[config.mk]
export PLATFORM = ihp-sg13g2
export DESIGN_NAME = reset_sequencer
export DESIGN_NICKNAME = d
export VERILOG_FILES = /design/src/rtl/reset_sequencer_pkg.sv /design/src/rtl/reset_sequencer_sync_2ff.sv /design/src/rtl/reset_sequencer.sv
export SDC_FILE = /design/constraint.sdc
export NUM_CORES = 1
export LEC_CHECK = 0
export BUFFER_PORTS_ARGS = -buffer_cell sg13g2_buf_2
export CORE_MARGIN = 25
export CORE_UTILIZATION = 50
export DETAILED_ROUTE_END_ITERATION = 10
export PLACE_DENSITY = 0.71
export SYNTH_ARGS = -nofsm -noshare
export SYNTH_HDL_FRONTEND = slang
export SYNTH_SLANG_ARGS = --single-unit
[constraint.sdc]
create_clock -name Clock -period 1 [get_ports Clock]
set_clock_uncertainty 0.05 [all_clocks]
set_input_delay 0.1 -clock Clock [delete_from_list [all_inputs] [get_ports Clock]]
set_output_delay 0.1 -clock Clock [all_outputs]
set_load 0.01 [all_outputs]
[src/rtl/reset_sequencer_pkg.sv]
// Shared types and helpers for the CPU reset sequencer.
package reset_sequencer_pkg;

  // Sequencer states; the encoding is visible on the Phase output.
  typedef enum logic [1:0] {
    ST_WAIT_LOCK = 2'd0,
    ST_STABLE    = 2'd1,
    ST_HOLD      = 2'd2,
    ST_RUN       = 2'd3
  } state_t;

  // Larger of two integers, used to size the shared phase counter.
  function automatic int max(input int a, input int b);
    return (a > b) ? a : b;
  endfunction

endpackage

[src/rtl/reset_sequencer_sync_2ff.sv]
// Generic single-bit two-flop synchroniser with synchronous active-low reset.
module sync_2ff (
  input  logic i_clk,
  input  logic i_rst_n,
  input  logic i_d,
  output logic o_q
);

  logic r_meta;
  logic r_sync;

  // Two back-to-back flops give the first stage a full cycle to settle.
  always_ff @(posedge i_clk) begin
    if (!i_rst_n) begin
      r_meta <= 1'b0;
      r_sync <= 1'b0;
    end else begin
      r_meta <= i_d;
      r_sync <= r_meta;
    end
  end

  assign o_q = r_sync;

endmodule

[src/rtl/reset_sequencer.sv]
// CPU reset sequencer: waits for a stable PLL lock, holds the core in reset
// through the BRAM init window, then releases it. Lock loss or a software
// request re-enters reset; lock losses out of RUN are counted (saturating).
module reset_sequencer
  import reset_sequencer_pkg::*;
#(
  parameter int LOCK_STABLE_CYCLES = 16,
  parameter int HOLD_CYCLES        = 127,
  parameter int LOSS_WIDTH         = 8
) (
  input  logic                  Clock,
  input  logic                  Reset,
  input  logic                  PllLocked,
  input  logic                  SoftReset,
  output logic                  CpuReset,
  output logic                  Running,
  output logic [1:0]            Phase,
  output logic [LOSS_WIDTH-1:0] LockLossCount
);

  localparam int CNT_RAW = $clog2(max(LOCK_STABLE_CYCLES, HOLD_CYCLES));
  localparam int CNT_W   = (CNT_RAW < 1) ? 1 : CNT_RAW;

  localparam logic [CNT_W-1:0] LOCK_LAST = CNT_W'(LOCK_STABLE_CYCLES - 1);
  localparam logic [CNT_W-1:0] HOLD_LAST = CNT_W'(HOLD_CYCLES - 1);

  logic                  w_lk;
  state_t                r_state;
  state_t                w_state_nxt;
  logic [CNT_W-1:0]      r_cnt;
  logic [CNT_W-1:0]      w_cnt_nxt;
  logic                  w_loss_inc;
  logic [LOSS_WIDTH-1:0] r_loss;
  logic                  r_cpu_reset;
  logic                  r_running;
  logic [1:0]            r_phase;

  sync_2ff u_lock_sync (
    .i_clk   (Clock),
    .i_rst_n (Reset),
    .i_d     (PllLocked),
    .o_q     (w_lk)
  );

  // Next-state logic; priority is lock loss, then SoftReset, then counting.
  always_comb begin
    w_state_nxt = r_state;
    w_cnt_nxt   = r_cnt;
    w_loss_inc  = 1'b0;
    case (r_state)
      ST_WAIT_LOCK: begin
        if (w_lk) begin
          w_state_nxt = ST_STABLE;
          w_cnt_nxt   = '0;
        end
      end
      ST_STABLE: begin
        if (!w_lk) begin
          w_state_nxt = ST_WAIT_LOCK;
          w_cnt_nxt   = '0;
        end else if (r_cnt == LOCK_LAST) begin
          w_state_nxt = ST_HOLD;
          w_cnt_nxt   = '0;
        end else begin
          w_cnt_nxt = r_cnt + CNT_W'(1);
        end
      end
      ST_HOLD: begin
        if (!w_lk) begin
          w_state_nxt = ST_WAIT_LOCK;
          w_cnt_nxt   = '0;
        end else if (SoftReset) begin
          w_cnt_nxt = '0;
        end else if (r_cnt == HOLD_LAST) begin
          w_state_nxt = ST_RUN;
          w_cnt_nxt   = '0;
        end else begin
          w_cnt_nxt = r_cnt + CNT_W'(1);
        end
      end
      ST_RUN: begin
        if (!w_lk) begin
          w_state_nxt = ST_WAIT_LOCK;
          w_cnt_nxt   = '0;
          w_loss_inc  = ~&r_loss;
        end else if (SoftReset) begin
          w_state_nxt = ST_HOLD;
          w_cnt_nxt   = '0;
        end
      end
      default: begin
        w_state_nxt = ST_WAIT_LOCK;
        w_cnt_nxt   = '0;
      end
    endcase
  end

  // State, counters and output decodes of the next state, all on one edge.
  always_ff @(posedge Clock) begin
    if (!Reset) begin
      r_state     <= ST_WAIT_LOCK;
      r_cnt       <= '0;
      r_loss      <= '0;
      r_cpu_reset <= 1'b1;
      r_running   <= 1'b0;
      r_phase     <= 2'd0;
    end else begin
      r_state     <= w_state_nxt;
      r_cnt       <= w_cnt_nxt;
      if (w_loss_inc) begin
        r_loss <= r_loss + LOSS_WIDTH'(1);
      end
      r_cpu_reset <= (w_state_nxt != ST_RUN);
      r_running   <= (w_state_nxt == ST_RUN);
      r_phase     <= w_state_nxt;
    end
  end

  assign CpuReset      = r_cpu_reset;
  assign Running       = r_running;
  assign Phase         = r_phase;
  assign LockLossCount = r_loss;

endmodule

[ihp-sg13g2_excerpts/config.mk]
# Some lines of ihp-sg13g2/config.mk
# The design's config.mk overrides what is set with ?=.
export DONT_USE_CELLS += \
sg13g2_lgcp_1 \
sg13g2_sighold \
sg13g2_slgcp_1 \
sg13g2_dfrbp_2
export CORE_MARGIN ?= 17.5
export PLACE_DENSITY ?= 0.65
export MIN_ROUTING_LAYER    ?= Metal2
export MAX_ROUTING_LAYER    ?= Metal5
[ihp-sg13g2_excerpts/tech.lef]
# Some lines of ihp-sg13g2/lef/sg13g2_tech.lef
LAYER Metal2
  TYPE ROUTING ;
  DIRECTION VERTICAL ;
  PITCH 0.48 ;
  WIDTH 0.20 ;
END Metal2
LAYER Metal3
  TYPE ROUTING ;
  DIRECTION HORIZONTAL ;
  PITCH 0.42 ;
  WIDTH 0.20 ;
END Metal3
LAYER Metal4
  TYPE ROUTING ;
  DIRECTION VERTICAL ;
  PITCH 0.48 ;
  WIDTH 0.20 ;
END Metal4
LAYER Metal5
  TYPE ROUTING ;
  DIRECTION HORIZONTAL ;
  PITCH 0.42 ;
  WIDTH 0.20 ;
END Metal5
# Some lines of ihp-sg13g2/lef/sg13g2_stdcell.lef
SITE CoreSite
  CLASS CORE ;
  SIZE 0.48 BY 3.78 ;
END CoreSite
[ihp-sg13g2_excerpts/setRC.tcl]
# Some lines of ihp-sg13g2/setRC.tcl
# Resistance in kohm and capacitance in pF, per um of wire. Final timing uses extracted values instead.
set_layer_rc -layer Metal2 -resistance 2.53519E-03 -capacitance 1.69121E-04
set_layer_rc -layer Metal3 -resistance 1.54329E-03 -capacitance 1.82832E-04
set_layer_rc -layer Metal4 -resistance 6.31424E-04 -capacitance 1.66454E-04
set_layer_rc -layer Metal5 -resistance 6.84051E-04 -capacitance 8.57431E-05
set_wire_rc -signal -resistance 2.07259E-03 -capacitance 1.73072E-04
set_wire_rc -clock -resistance 2.48603E-03 -capacitance 1.44812E-04
[ihp-sg13g2_excerpts/cells.lib]
/* An excerpt, not the whole library; the values are those that the flow read. It holds, for a
   selection of cell families, the type with the most instances after synthesis. Some cells of the
   worst setup path after synthesis are included. Delay tables are given for some arcs of that path,
   cut to the rows and columns near its slews and loads. Everything else is left out. */
/* ihp-sg13g2/lib/sg13g2_stdcell_typ_1p20V_25C.lib */
library (sg13g2_stdcell_typ_1p20V_25C) {
  delay_model : table_lookup;
  capacitive_load_unit (1,pf);
  leakage_power_unit : "1pW";
  time_unit : "1ns";
  voltage_unit : "1V";
  nom_temperature : 25;
  nom_voltage : 1.2;
  operating_conditions (sg13g2_stdcell_typ_1p20V_25C) {
    process : 1;
    temperature : 25;
    voltage : 1.2;
  }
  lu_table_template (TIMING_DELAY_7x7ds1) {
    variable_1 : input_net_transition;
    variable_2 : total_output_net_capacitance;
  }
  cell (sg13g2_and2_1) {
    area : 9.072;
    pin (X) {
      direction : "output";
      function : "(A*B)";
      timing () {
        related_pin : "A";
        timing_sense : positive_unate;
        timing_type : combinational;
        cell_rise (TIMING_DELAY_7x7ds1) {
          index_1 ("0.0186, 0.0966");
          index_2 ("0.001, 0.0234");
          values ( \
            "0.0662975, 0.135082", \
            "0.0984872, 0.168245" \
          );
        }
      }
    }
    pin (A) {
      direction : "input";
      capacitance : 0.00254256;
      rise_capacitance : 0.00254437;
      fall_capacitance : 0.00254074;
    }
    pin (B) {
      direction : "input";
      capacitance : 0.00253612;
      rise_capacitance : 0.0025895;
      fall_capacitance : 0.00248274;
    }
  }
  cell (sg13g2_dfrbpq_1) {
    area : 48.9888;
    cell_leakage_power : 510.516;
    pin (Q) {
      direction : "output";
      function : "IQ";
      timing () {
        related_pin : "CLK";
        timing_sense : non_unate;
        timing_type : rising_edge;
        cell_rise (TIMING_DELAY_7x7ds1) {
          index_1 ("0.0186, 0.0966");
          index_2 ("0.0234, 0.039");
          values ( \
            "0.221556, 0.264872", \
            "0.259702, 0.303134" \
          );
        }
      }
    }
    pin (CLK) {
      direction : "input";
      capacitance : 0.00276968;
      rise_capacitance : 0.00296935;
      fall_capacitance : 0.00253673;
    }
    pin (D) {
      direction : "input";
      capacitance : 0.00141962;
      rise_capacitance : 0.00140953;
      fall_capacitance : 0.00142972;
    }
    pin (RESET_B) {
      direction : "input";
      capacitance : 0.00508666;
      rise_capacitance : 0.00509659;
      fall_capacitance : 0.00507838;
    }
    ff (IQ,IQN) {
      clear : "RESET_B'";
      clocked_on : "CLK";
      next_state : "D";
    }
  }
  cell (sg13g2_nand3b_1) {
    area : 12.7008;
    pin (Y) {
      direction : "output";
      function : "!(!A_N*B*C)";
      timing () {
        related_pin : "C";
        timing_sense : negative_unate;
        timing_type : combinational;
        cell_fall (TIMING_DELAY_7x7ds1) {
          index_1 ("0.0966, 0.174");
          index_2 ("0.001, 0.0234");
          values ( \
            "0.0852217, 0.226951", \
            "0.10193, 0.253028" \
          );
        }
      }
    }
    pin (A_N) {
      direction : "input";
      capacitance : 0.00222256;
      rise_capacitance : 0.00225252;
      fall_capacitance : 0.00219259;
    }
    pin (B) {
      direction : "input";
      capacitance : 0.00297309;
      rise_capacitance : 0.00307879;
      fall_capacitance : 0.00286738;
    }
    pin (C) {
      direction : "input";
      capacitance : 0.00298984;
      rise_capacitance : 0.00311115;
      fall_capacitance : 0.00286853;
    }
  }
  cell (sg13g2_nor2_1) {
    area : 7.2576;
    cell_leakage_power : 82.9235;
    pin (Y) {
      direction : "output";
      function : "!(A+B)";
    }
    pin (A) {
      direction : "input";
      capacitance : 0.00304068;
      rise_capacitance : 0.00301218;
      fall_capacitance : 0.00306918;
    }
    pin (B) {
      direction : "input";
      capacitance : 0.00291906;
      rise_capacitance : 0.00299277;
      fall_capacitance : 0.00284534;
    }
  }
  cell (sg13g2_nor2b_2) {
    area : 12.7008;
    pin (Y) {
      direction : "output";
      function : "!(A+!B_N)";
      timing () {
        related_pin : "B_N";
        timing_sense : positive_unate;
        timing_type : combinational;
        cell_rise (TIMING_DELAY_7x7ds1) {
          index_1 ("0.0966, 0.174, 0.3294");
          index_2 ("0.001, 0.0468, 0.078");
          values ( \
            "0.116584, 0.252127, 0.34221", \
            "0.14183, 0.278166, 0.368214", \
            "0.178896, 0.316831, 0.406917" \
          );
        }
      }
    }
    pin (A) {
      direction : "input";
      capacitance : 0.00567165;
      rise_capacitance : 0.00582798;
      fall_capacitance : 0.00551533;
    }
    pin (B_N) {
      direction : "input";
      capacitance : 0.00268047;
      rise_capacitance : 0.00272502;
      fall_capacitance : 0.00263592;
    }
  }
  cell (sg13g2_nor3_2) {
    area : 16.3296;
    pin (Y) {
      direction : "output";
      function : "!(A+B+C)";
      timing () {
        related_pin : "A";
        timing_sense : negative_unate;
        timing_type : combinational;
        cell_rise (TIMING_DELAY_7x7ds1) {
          index_1 ("0.0966, 0.174, 0.3294");
          index_2 ("0.001, 0.0468, 0.078");
          values ( \
            "0.0948904, 0.301871, 0.439684", \
            "0.109775, 0.323608, 0.461461", \
            "0.128533, 0.362803, 0.502901" \
          );
        }
      }
      timing () {
        related_pin : "C";
        timing_sense : negative_unate;
        timing_type : combinational;
        cell_fall (TIMING_DELAY_7x7ds1) {
          index_1 ("0.0186, 0.0966");
          index_2 ("0.001, 0.0468, 0.078");
          values ( \
            "0.0219158, 0.0750388, 0.109612", \
            "0.0433905, 0.121461, 0.158881" \
          );
        }
      }
    }
    pin (A) {
      direction : "input";
      capacitance : 0.00575969;
      rise_capacitance : 0.00569391;
      fall_capacitance : 0.00582547;
    }
    pin (B) {
      direction : "input";
      capacitance : 0.0057518;
      rise_capacitance : 0.00575015;
      fall_capacitance : 0.00575344;
    }
    pin (C) {
      direction : "input";
      capacitance : 0.00557185;
      rise_capacitance : 0.00574315;
      fall_capacitance : 0.00540054;
    }
  }
  cell (sg13g2_o21ai_1) {
    area : 9.072;
    cell_leakage_power : 126.64;
    pin (Y) {
      direction : "output";
      function : "!((A1+A2)*B1)";
    }
    pin (A1) {
      direction : "input";
      capacitance : 0.00337155;
      rise_capacitance : 0.00346418;
      fall_capacitance : 0.00327892;
    }
    pin (A2) {
      direction : "input";
      capacitance : 0.0033406;
      rise_capacitance : 0.00352754;
      fall_capacitance : 0.00315366;
    }
    pin (B1) {
      direction : "input";
      capacitance : 0.00320963;
      rise_capacitance : 0.00329962;
      fall_capacitance : 0.00311964;
    }
  }
}
; Yosys cells after proc, flatten, opt, wreduce, memory -nomap -nowiden
; Cells that the tools add are included.
[totals]
regBits = 21
latchBits = 0
ramBits = 0
mem_bits_ro = 0
output_inout_bits = 12
wordCells = 42
mem_count = 0
[op_classes]
add_sub_neg = 2
mul = 0
div = 0
magnitude_cmp = 0
eq_ne = 9
shifts = 0
muxes = 20
bitwise = 0
n_reduce_logical = 4
[op_table]
columns = op, count
row1 = $mux 7, 8
row2 = $pmux 7 s4, 1
row3 = $mux 2, 8
row4 = $add 8x1->8 const B, 1
row5 = $pmux 2 s4, 1
row6 = $reduce_and 8->1, 1
row7 = $add 7x1->7 const B, 1
row8 = $eq 7x4->1 const B, 1
row9 = $eq 7x7->1 const B, 1
row10 = $eq 2x2->1 const B, 3
row11 = $ne 3x3->1 const B, 1
row12 = $eq 2x1->1 const B, 1
row13 = $logic_not 2->1, 1
row14 = $mux 1, 2
row15 = $ne 2x1->1 const B, 1
row16 = $ne 2x2->1 const B, 1
row17 = $reduce_and 2->1, 1
row18 = $logic_not 1->1, 1

; Logic depth before layout (Yosys ltp)
[logic_depth]
word_depth = 6
mapped_depth = 6

; By module
; Synthesis repeated with hierarchy kept, for this count alone.
[hier_totals]
cells_unflattened = 119
area_unflattened_um2 = 1921.4
[by_module_without_submodules]
columns = mod, n_inst, cells_each, area_per_inst_um2, seq_area_each_um2
row1 = reset_sequencer, 1, 114, 1798.1, 930.8
row2 = sync_2ff, 1, 5, 123.4, 98.0

; Least setup slack after synthesis
; No wires, ideal clock.
[synth_timing]
path_type = register -> register
start = register Phase[0] (netlist name)
end = register r_loss[6] (netlist: LockLossCount[6])
t_arrival_ps = 821
required_time_ps = 827
setup_slack_ps = 6
path_stages_with_launch = 6
period_less_slack_ps = 994
cell_sequence = dfrbpq_1 nand3b_1 nor3_2 nor2b_2 and2_1 nor3_2
[synth_rtl]
columns = item, line_no
row1 = end signal: assignment, reset_sequencer.sv:111  ; r_loss <= r_loss + LOSS_WIDTH'(1);
row2 = end: declaration, reset_sequencer.sv:33  ; logic [LOSS_WIDTH-1:0] r_loss;

; Worst setup path in the final report
[layout_timing]
start = register r_cnt[3]
end = register r_cnt[0]
[layout_via]
elab_chain_cells = 5
elab_cells_between_ends = 8
[layout_lines]
columns = item, line_no
row1 = start: declaration, reset_sequencer.sv:30  ; logic [CNT_W-1:0] r_cnt;
row2 = start signal: assignment, reset_sequencer.sv:109  ; r_cnt <= w_cnt_nxt;
row3 = $eq 7x7->1, reset_sequencer.sv:74  ; end else if (r_cnt == HOLD_LAST) begin
row4 = $mux 7, reset_sequencer.sv:74
row5 = $mux 7, reset_sequencer.sv:72  ; end else if (SoftReset) begin
row6 = $mux 7, reset_sequencer.sv:69  ; if (!w_lk) begin
row7 = $pmux 7 s4 *, reset_sequencer.sv:50  ; case (r_state)
; Mark *: on every way between the ends. The rest lies on a longest branch, timed or not.
; A chain may end at the register's enable or synchronous reset.

; Cells and area after synthesis, for the excerpt's cell types
[synth_cell_usage]
columns = cell_type, count, total_area_um2
row1 = dfrbpq_1, 21, 1028.8
row2 = nor2_1, 13, 94.3
row3 = o21ai_1, 11, 99.8
row4 = and2_1, 6, 54.4
row5 = nor3_2, 2, 32.7
row6 = nand3b_1, 2, 25.4
row7 = nor2b_2, 1, 12.7
row8 = types not in the excerpt (19), 62, 602.4
row9 = all cells, 118, 1950.5

; Worst setup path after synthesis, arc by arc
; No wires, ideal clock.
[synth_path_start]
path_type = register -> register
launch_clock_arrival_ns = 0.0000
[synth_arcs]
columns = cell_type, pins, edges, in_slew_ns, load_cap_pF, cell_delay_ns
row1 = dfrbpq_1, CLK to Q, rise to rise, 0.0000, 0.0336, 0.2407
row2 = nand3b_1, C to Y, rise to fall, 0.1439, 0.0089, 0.1474
row3 = nor3_2, A to Y, fall to rise, 0.1082, 0.0139, 0.1558
row4 = nor2b_2, B_N to Y, rise to rise, 0.1270, 0.0086, 0.1491
row5 = and2_1, A to X, rise to rise, 0.0654, 0.0057, 0.1003
row6 = nor3_2, C to Y, rise to fall, 0.0384, 0.0014, 0.0279
[synth_capture]
t_arrival_ns = 0.8213
required_time_ns = 0.8270
setup_slack_ns = 0.0057

==> flow_results.org <==
** Worst hold path
- The path with the worst hold slack has its endpoint at LockLossCount[2]$_SDFFE_PN0P_.
- The path class of the tightest hold or removal check is in2reg.
- Min-Delay Startpoint :: Reset
- The worst hold path was traced through 4 stages.

** Global route
- All-Layer GR Usage :: between 3 and 4%
- The first global-routing pass estimated around 5.5 mm of wire.
- Via count of the first global-routing pass :: 936
- Antenna violations before repair :: 0
- Sum of overflow across all layers after global routing :: 0
- Entering global routing, the biggest net connects 9 pins.

** Floorplan
- Initial core utilization :: roughly 52%
- During I/O placement, the number of pins put on the boundary was 16.
- The floorplan step defined a die boundary enclosing around 13,000 um2.
- The core region is 3740 um2.
- The initialized floorplan defines 16 standard-cell rows.
- Die boundary width :: ~110 um
- The die is 112 um tall.
- Number of tap cells inserted :: 0

** Timing
- Final critical-path share of the clock period :: 102%
- Slew Limit Fails :: 0
- Once routing completed, OpenROAD measured the worst setup slack at -0.0218 ns.
- Static timing analysis puts the maximum clock frequency at slightly below 1 GHz.
- Setup repair after global routing could not meet its margin everywhere.
- Setup total negative slack on the finished layout was measured at -0.0218 ns.
- Worst-margin pin slew :: roughly 0.17 ns
- Setup violations remaining at the end of the flow were counted as 1.
- The number of max-fanout violations in the final report came to 0.
- Counting I/O delays and the setup requirement, the final critical path takes ~1.0 ns.
- Headroom to the max-slew limit :: approximately 93%
- Number of endpoints with negative hold slack in the final report :: 0

** Detailed routing
- First-pass iteration count of the detailed router :: 4
- Wires add up to roughly 3.4 mm.
- After the first detailed-routing iteration, the DRC count stood at 38.
- In the routed design, unresolved DRC markers number 0.
- Number of vias per cell after detailed routing :: 5.05
- Routed wire length per instance :: 18.1 um
- In this run the remaining antenna-violating nets after routing total 0.
- Total via count in the routed design :: between 900 and 1,000

** Yosys
- Most instantiated flip-flop cell in the synthesis netlist :: sg13g2_dfrbpq_1
- Average instance area after synthesis :: between 15 and 20 um2
- In this run the cell area of the synthesized design comes to approximately 2000 um2.
- YS warnings :: 1
- Summed over all instances, the cell type with the most area after synthesis is sg13g2_dfrbpq_1.
- Distinct cells, synth :: 26
- Flop and latch count out of synthesis :: 21
- The top cell type by area accounts for between 50% and 60% of the synthesized area.
- In the post-synthesis netlist, the biggest area contributors are sg13g2_dfrbpq_1 (53%), sg13g2_o21ai_1 (5.1%), sg13g2_nor2_1 (4.8%), sg13g2_nand2_1 (4.1%), sg13g2_nand3_1 (3.7%).
- Summing the sequential cell areas from Yosys gives between 50% and 60% of the chip area.
- In the synthesized netlist, the number of instances is about 120.

** Layout
- The layout has roughly 190 filler cells.
- Area used by multi-input combinational logic :: 927 um2
- The final layout contains roughly 190 nets.
- Most frequent cells in the layout :: sg13g2_buf_2 (24), sg13g2_buf_1 (24), sg13g2_tiehi (21)
- The number of antenna diodes in the final layout is 0.
- Across the whole layout, storage elements account for between 1000 and 1500 um2.
- Share of layout cells above drive strength 1 :: between 20 and 30%
- Area growth from synthesis to final layout :: 31.9%

** Critical path
- Of all nets on the critical path, the largest fanout is 4.
- Critical path buffer and inverter count :: 2
- CP max stage cell :: sg13g2_dfrbpq_2
- Data arrival, critical path :: about 1.1 ns
- Worst r2r src :: r_cnt[3]$_SDFFE_PN0P_
- The worst setup path is launched from a flop.
- Critical path capture point type :: flop
- For the worst flop-to-flop path, the logic depth is 7.
- In this run the register-to-register setup slack is -0.02 ns.
- Crit path max-delay family :: simple AND/OR/NAND/NOR gates
- In this run the critical register-to-register path is captured at r_cnt[0]$_SDFFE_PN0P_.
- On the worst path, the slowest cell contributes a delay of around 0.20 ns.
- Crit Path Class :: reg2reg
- Worst Path Required :: roughly 1.0 ns
- Critical Path, Cell by Cell :: nand3_1 -> buf_1 -> nor4_2 -> buf_2 -> o21ai_1 -> nand2b_1 -> and3_1

** Pwr
- Internal power summed over all cells :: roughly 1.3 mW
- Power per cell area :: 570 nW/um2
- For this design the total switching power over the nets is 0.214 mW.
- Net switching is between 10% and 20% of the power.
- Sequential cells account for 77.0% of the total power.
- Combinational fraction of design power :: between 3 and 4%
- P_leak :: between 80 and 90 nW
- IR analysis of the VDD net gives a maximum drop of 3930 uV.
- Of the total power, the clock network draws between 10% and 20%.

** Clocking
- CTS buffer count :: 5
- Clock transition at path regs :: 0.07 ns
- Total clock sinks :: 21
- TritonCTS clock tree :: built
- The clock reaches the later pin of the worst-skew pair after roughly 0.19 ns.
- Number of buffers on the longest clock path :: 2
- Level count of the clock H-tree :: 2
- Clock root buffer :: sg13g2_buf_2

** Placed design
- Setup Slack @ Placement :: -0.0357 ns
- Routability-driven placement finished with a final weighted congestion of about 0.5.
- Count of input and output buffers :: 15
- After legalization and detailed placement, the total HPWL measured 2.62 mm.

** Run status
- Run status :: complete, but fails checks
- The final reports fail on setup timing.

** Job
- Max-cap check violation count :: 0
## worst min-delay path, stage by stage
cell and delay, ns:
sg13g2_buf_2 0.06, sg13g2_buf_1 0.14, sg13g2_o21ai_1 0.07, sg13g2_nor2b_1 0.03
## kinds of logic (layout without fill, tap and decap cells)
| logic type | after synthesis | in the layout | share of synthesized area, % |
|---|---|---|---|
| AND/OR/NAND/NOR | 65 | 65 | 31.2 |
| buffers and inverters | 7 | 58 | 2.42 |
| XOR/XNOR | 5 | 5 | 3.72 |
| multiplexers | 1 | 1 | 0.930 |
| AO/OA/AOI/OAI | 18 | 18 | 8.65 |
| flip-flops | 21 | 21 | 52.7 |
| other | 1 | 21 | 0.372 |
## layout make-up
class                      instances  share of cell area [%]
sequential                        21                    40.3
clock inverter                     3                   0.635
clock buffer                       5                    1.76
timing repair buffer              44                    14.1
multi-input combinational         89                    36.0
inverter                           6                    1.27
tie                               21                    5.92
## cells in the mapped netlist, types with 2 or more instances
| library cell | number |
|---|---|
| sg13g2_and3_1 | 2 |
| sg13g2_nand3_1 | 8 |
| sg13g2_nor2_1 | 13 |
| sg13g2_nor2b_1 | 5 |
| sg13g2_nand2_1 | 11 |
| sg13g2_nand4_1 | 5 |
| sg13g2_xor2_1 | 4 |
| sg13g2_a21oi_1 | 6 |
| sg13g2_inv_1 | 6 |
| sg13g2_nor3_2 | 2 |
| sg13g2_nor3_1 | 4 |
| sg13g2_nand2b_1 | 2 |
| sg13g2_and2_1 | 6 |
| sg13g2_o21ai_1 | 11 |
| sg13g2_nand3b_1 | 2 |
| sg13g2_dfrbpq_1 | 21 |
## worst max-delay path by stage
stage                                          endpoint                  start  slack [ns]  depth (start not counted)
after floorplan           LockLossCount[6]$_SDFFE_PN0P_    Phase[0]$_SDFF_PN0_       0.006                          5
after global placement            r_cnt[0]$_SDFFE_PN0P_  r_cnt[3]$_SDFFE_PN0P_       0.008                          5
after detailed placement          r_cnt[0]$_SDFFE_PN0P_  r_cnt[3]$_SDFFE_PN0P_       -0.04                          5
after CTS                         r_cnt[6]$_SDFFE_PN0P_  r_cnt[1]$_SDFFE_PN0P_       -0.01                          6
after global routing              r_cnt[0]$_SDFFE_PN0P_  r_cnt[3]$_SDFFE_PN0P_       -0.09                          7
final                             r_cnt[0]$_SDFFE_PN0P_  r_cnt[3]$_SDFFE_PN0P_       -0.02                          7
## power groups by stage
stage | Combinational (mW) | Clock [mW] | Sequential [mW]
6_report | 0.0467 | 0.291 | 1.13
5_1_grt | 0.0529 | 0.342 | 1.12
4_1_cts | 0.0419 | 0.306 | 1.13
3_5_place_dp | 0.0390 | 0 | 1.15
3_3_place_gp | 0.0386 | 0 | 1.15
2_1_floorplan | 0.0266 | 0 | 1.15
## registers in the layout, summed over array words and instances (netlist names)
| signal | count |
|---|---|
| LockLossCount | 8 |
| r_cnt | 7 |
| Phase | 2 |
| CpuReset | 1 |
| Running | 1 |
| u_lock_sync.o_q | 1 |
| u_lock_sync.r_meta | 1 |
## metrics by stage
| step | hold WS, ns | power, mW | instances | util (%) | area, um2 |
|---|---|---|---|---|---|
| 6_report | 0.178 | 1.47 | 189 | 68.7 | 2570 |
| 5_1_grt | 0.165 | 1.52 | 189 | 68.7 | 2570 |
| 4_1_cts | 0.165 | 1.48 | 184 | 66.4 | 2490 |
| 3_5_place_dp | 0.210 | 1.19 | 171 | 62.9 | 2360 |
| 3_3_place_gp | 0.202 | 1.19 | 171 | 62.9 | 2360 |
| 2_1_floorplan | 0.141 | 1.18 | 138 | - | 2100 |
## timing repair
item	in CTS	in global routing
pin swaps	11	17
setup buffers	4	5
hold buffers	1	0
endpoints found under the hold margin	1	0
endpoints found under the setup margin	12	17
resized for setup	6	14
## per-layer routing
metal   global-route usage, %  vias to the layer above  share of wire (%)  wire length [um]
Metal5                      0                        -                  0                 0
Metal4                      0                        0               0.97                33
Metal3                   6.73                        6                 45              1540
Metal2                   9.49                      408                 54              1840
Metal1                      -                      541                  -                 -
(Power assumes the default switching activity.)
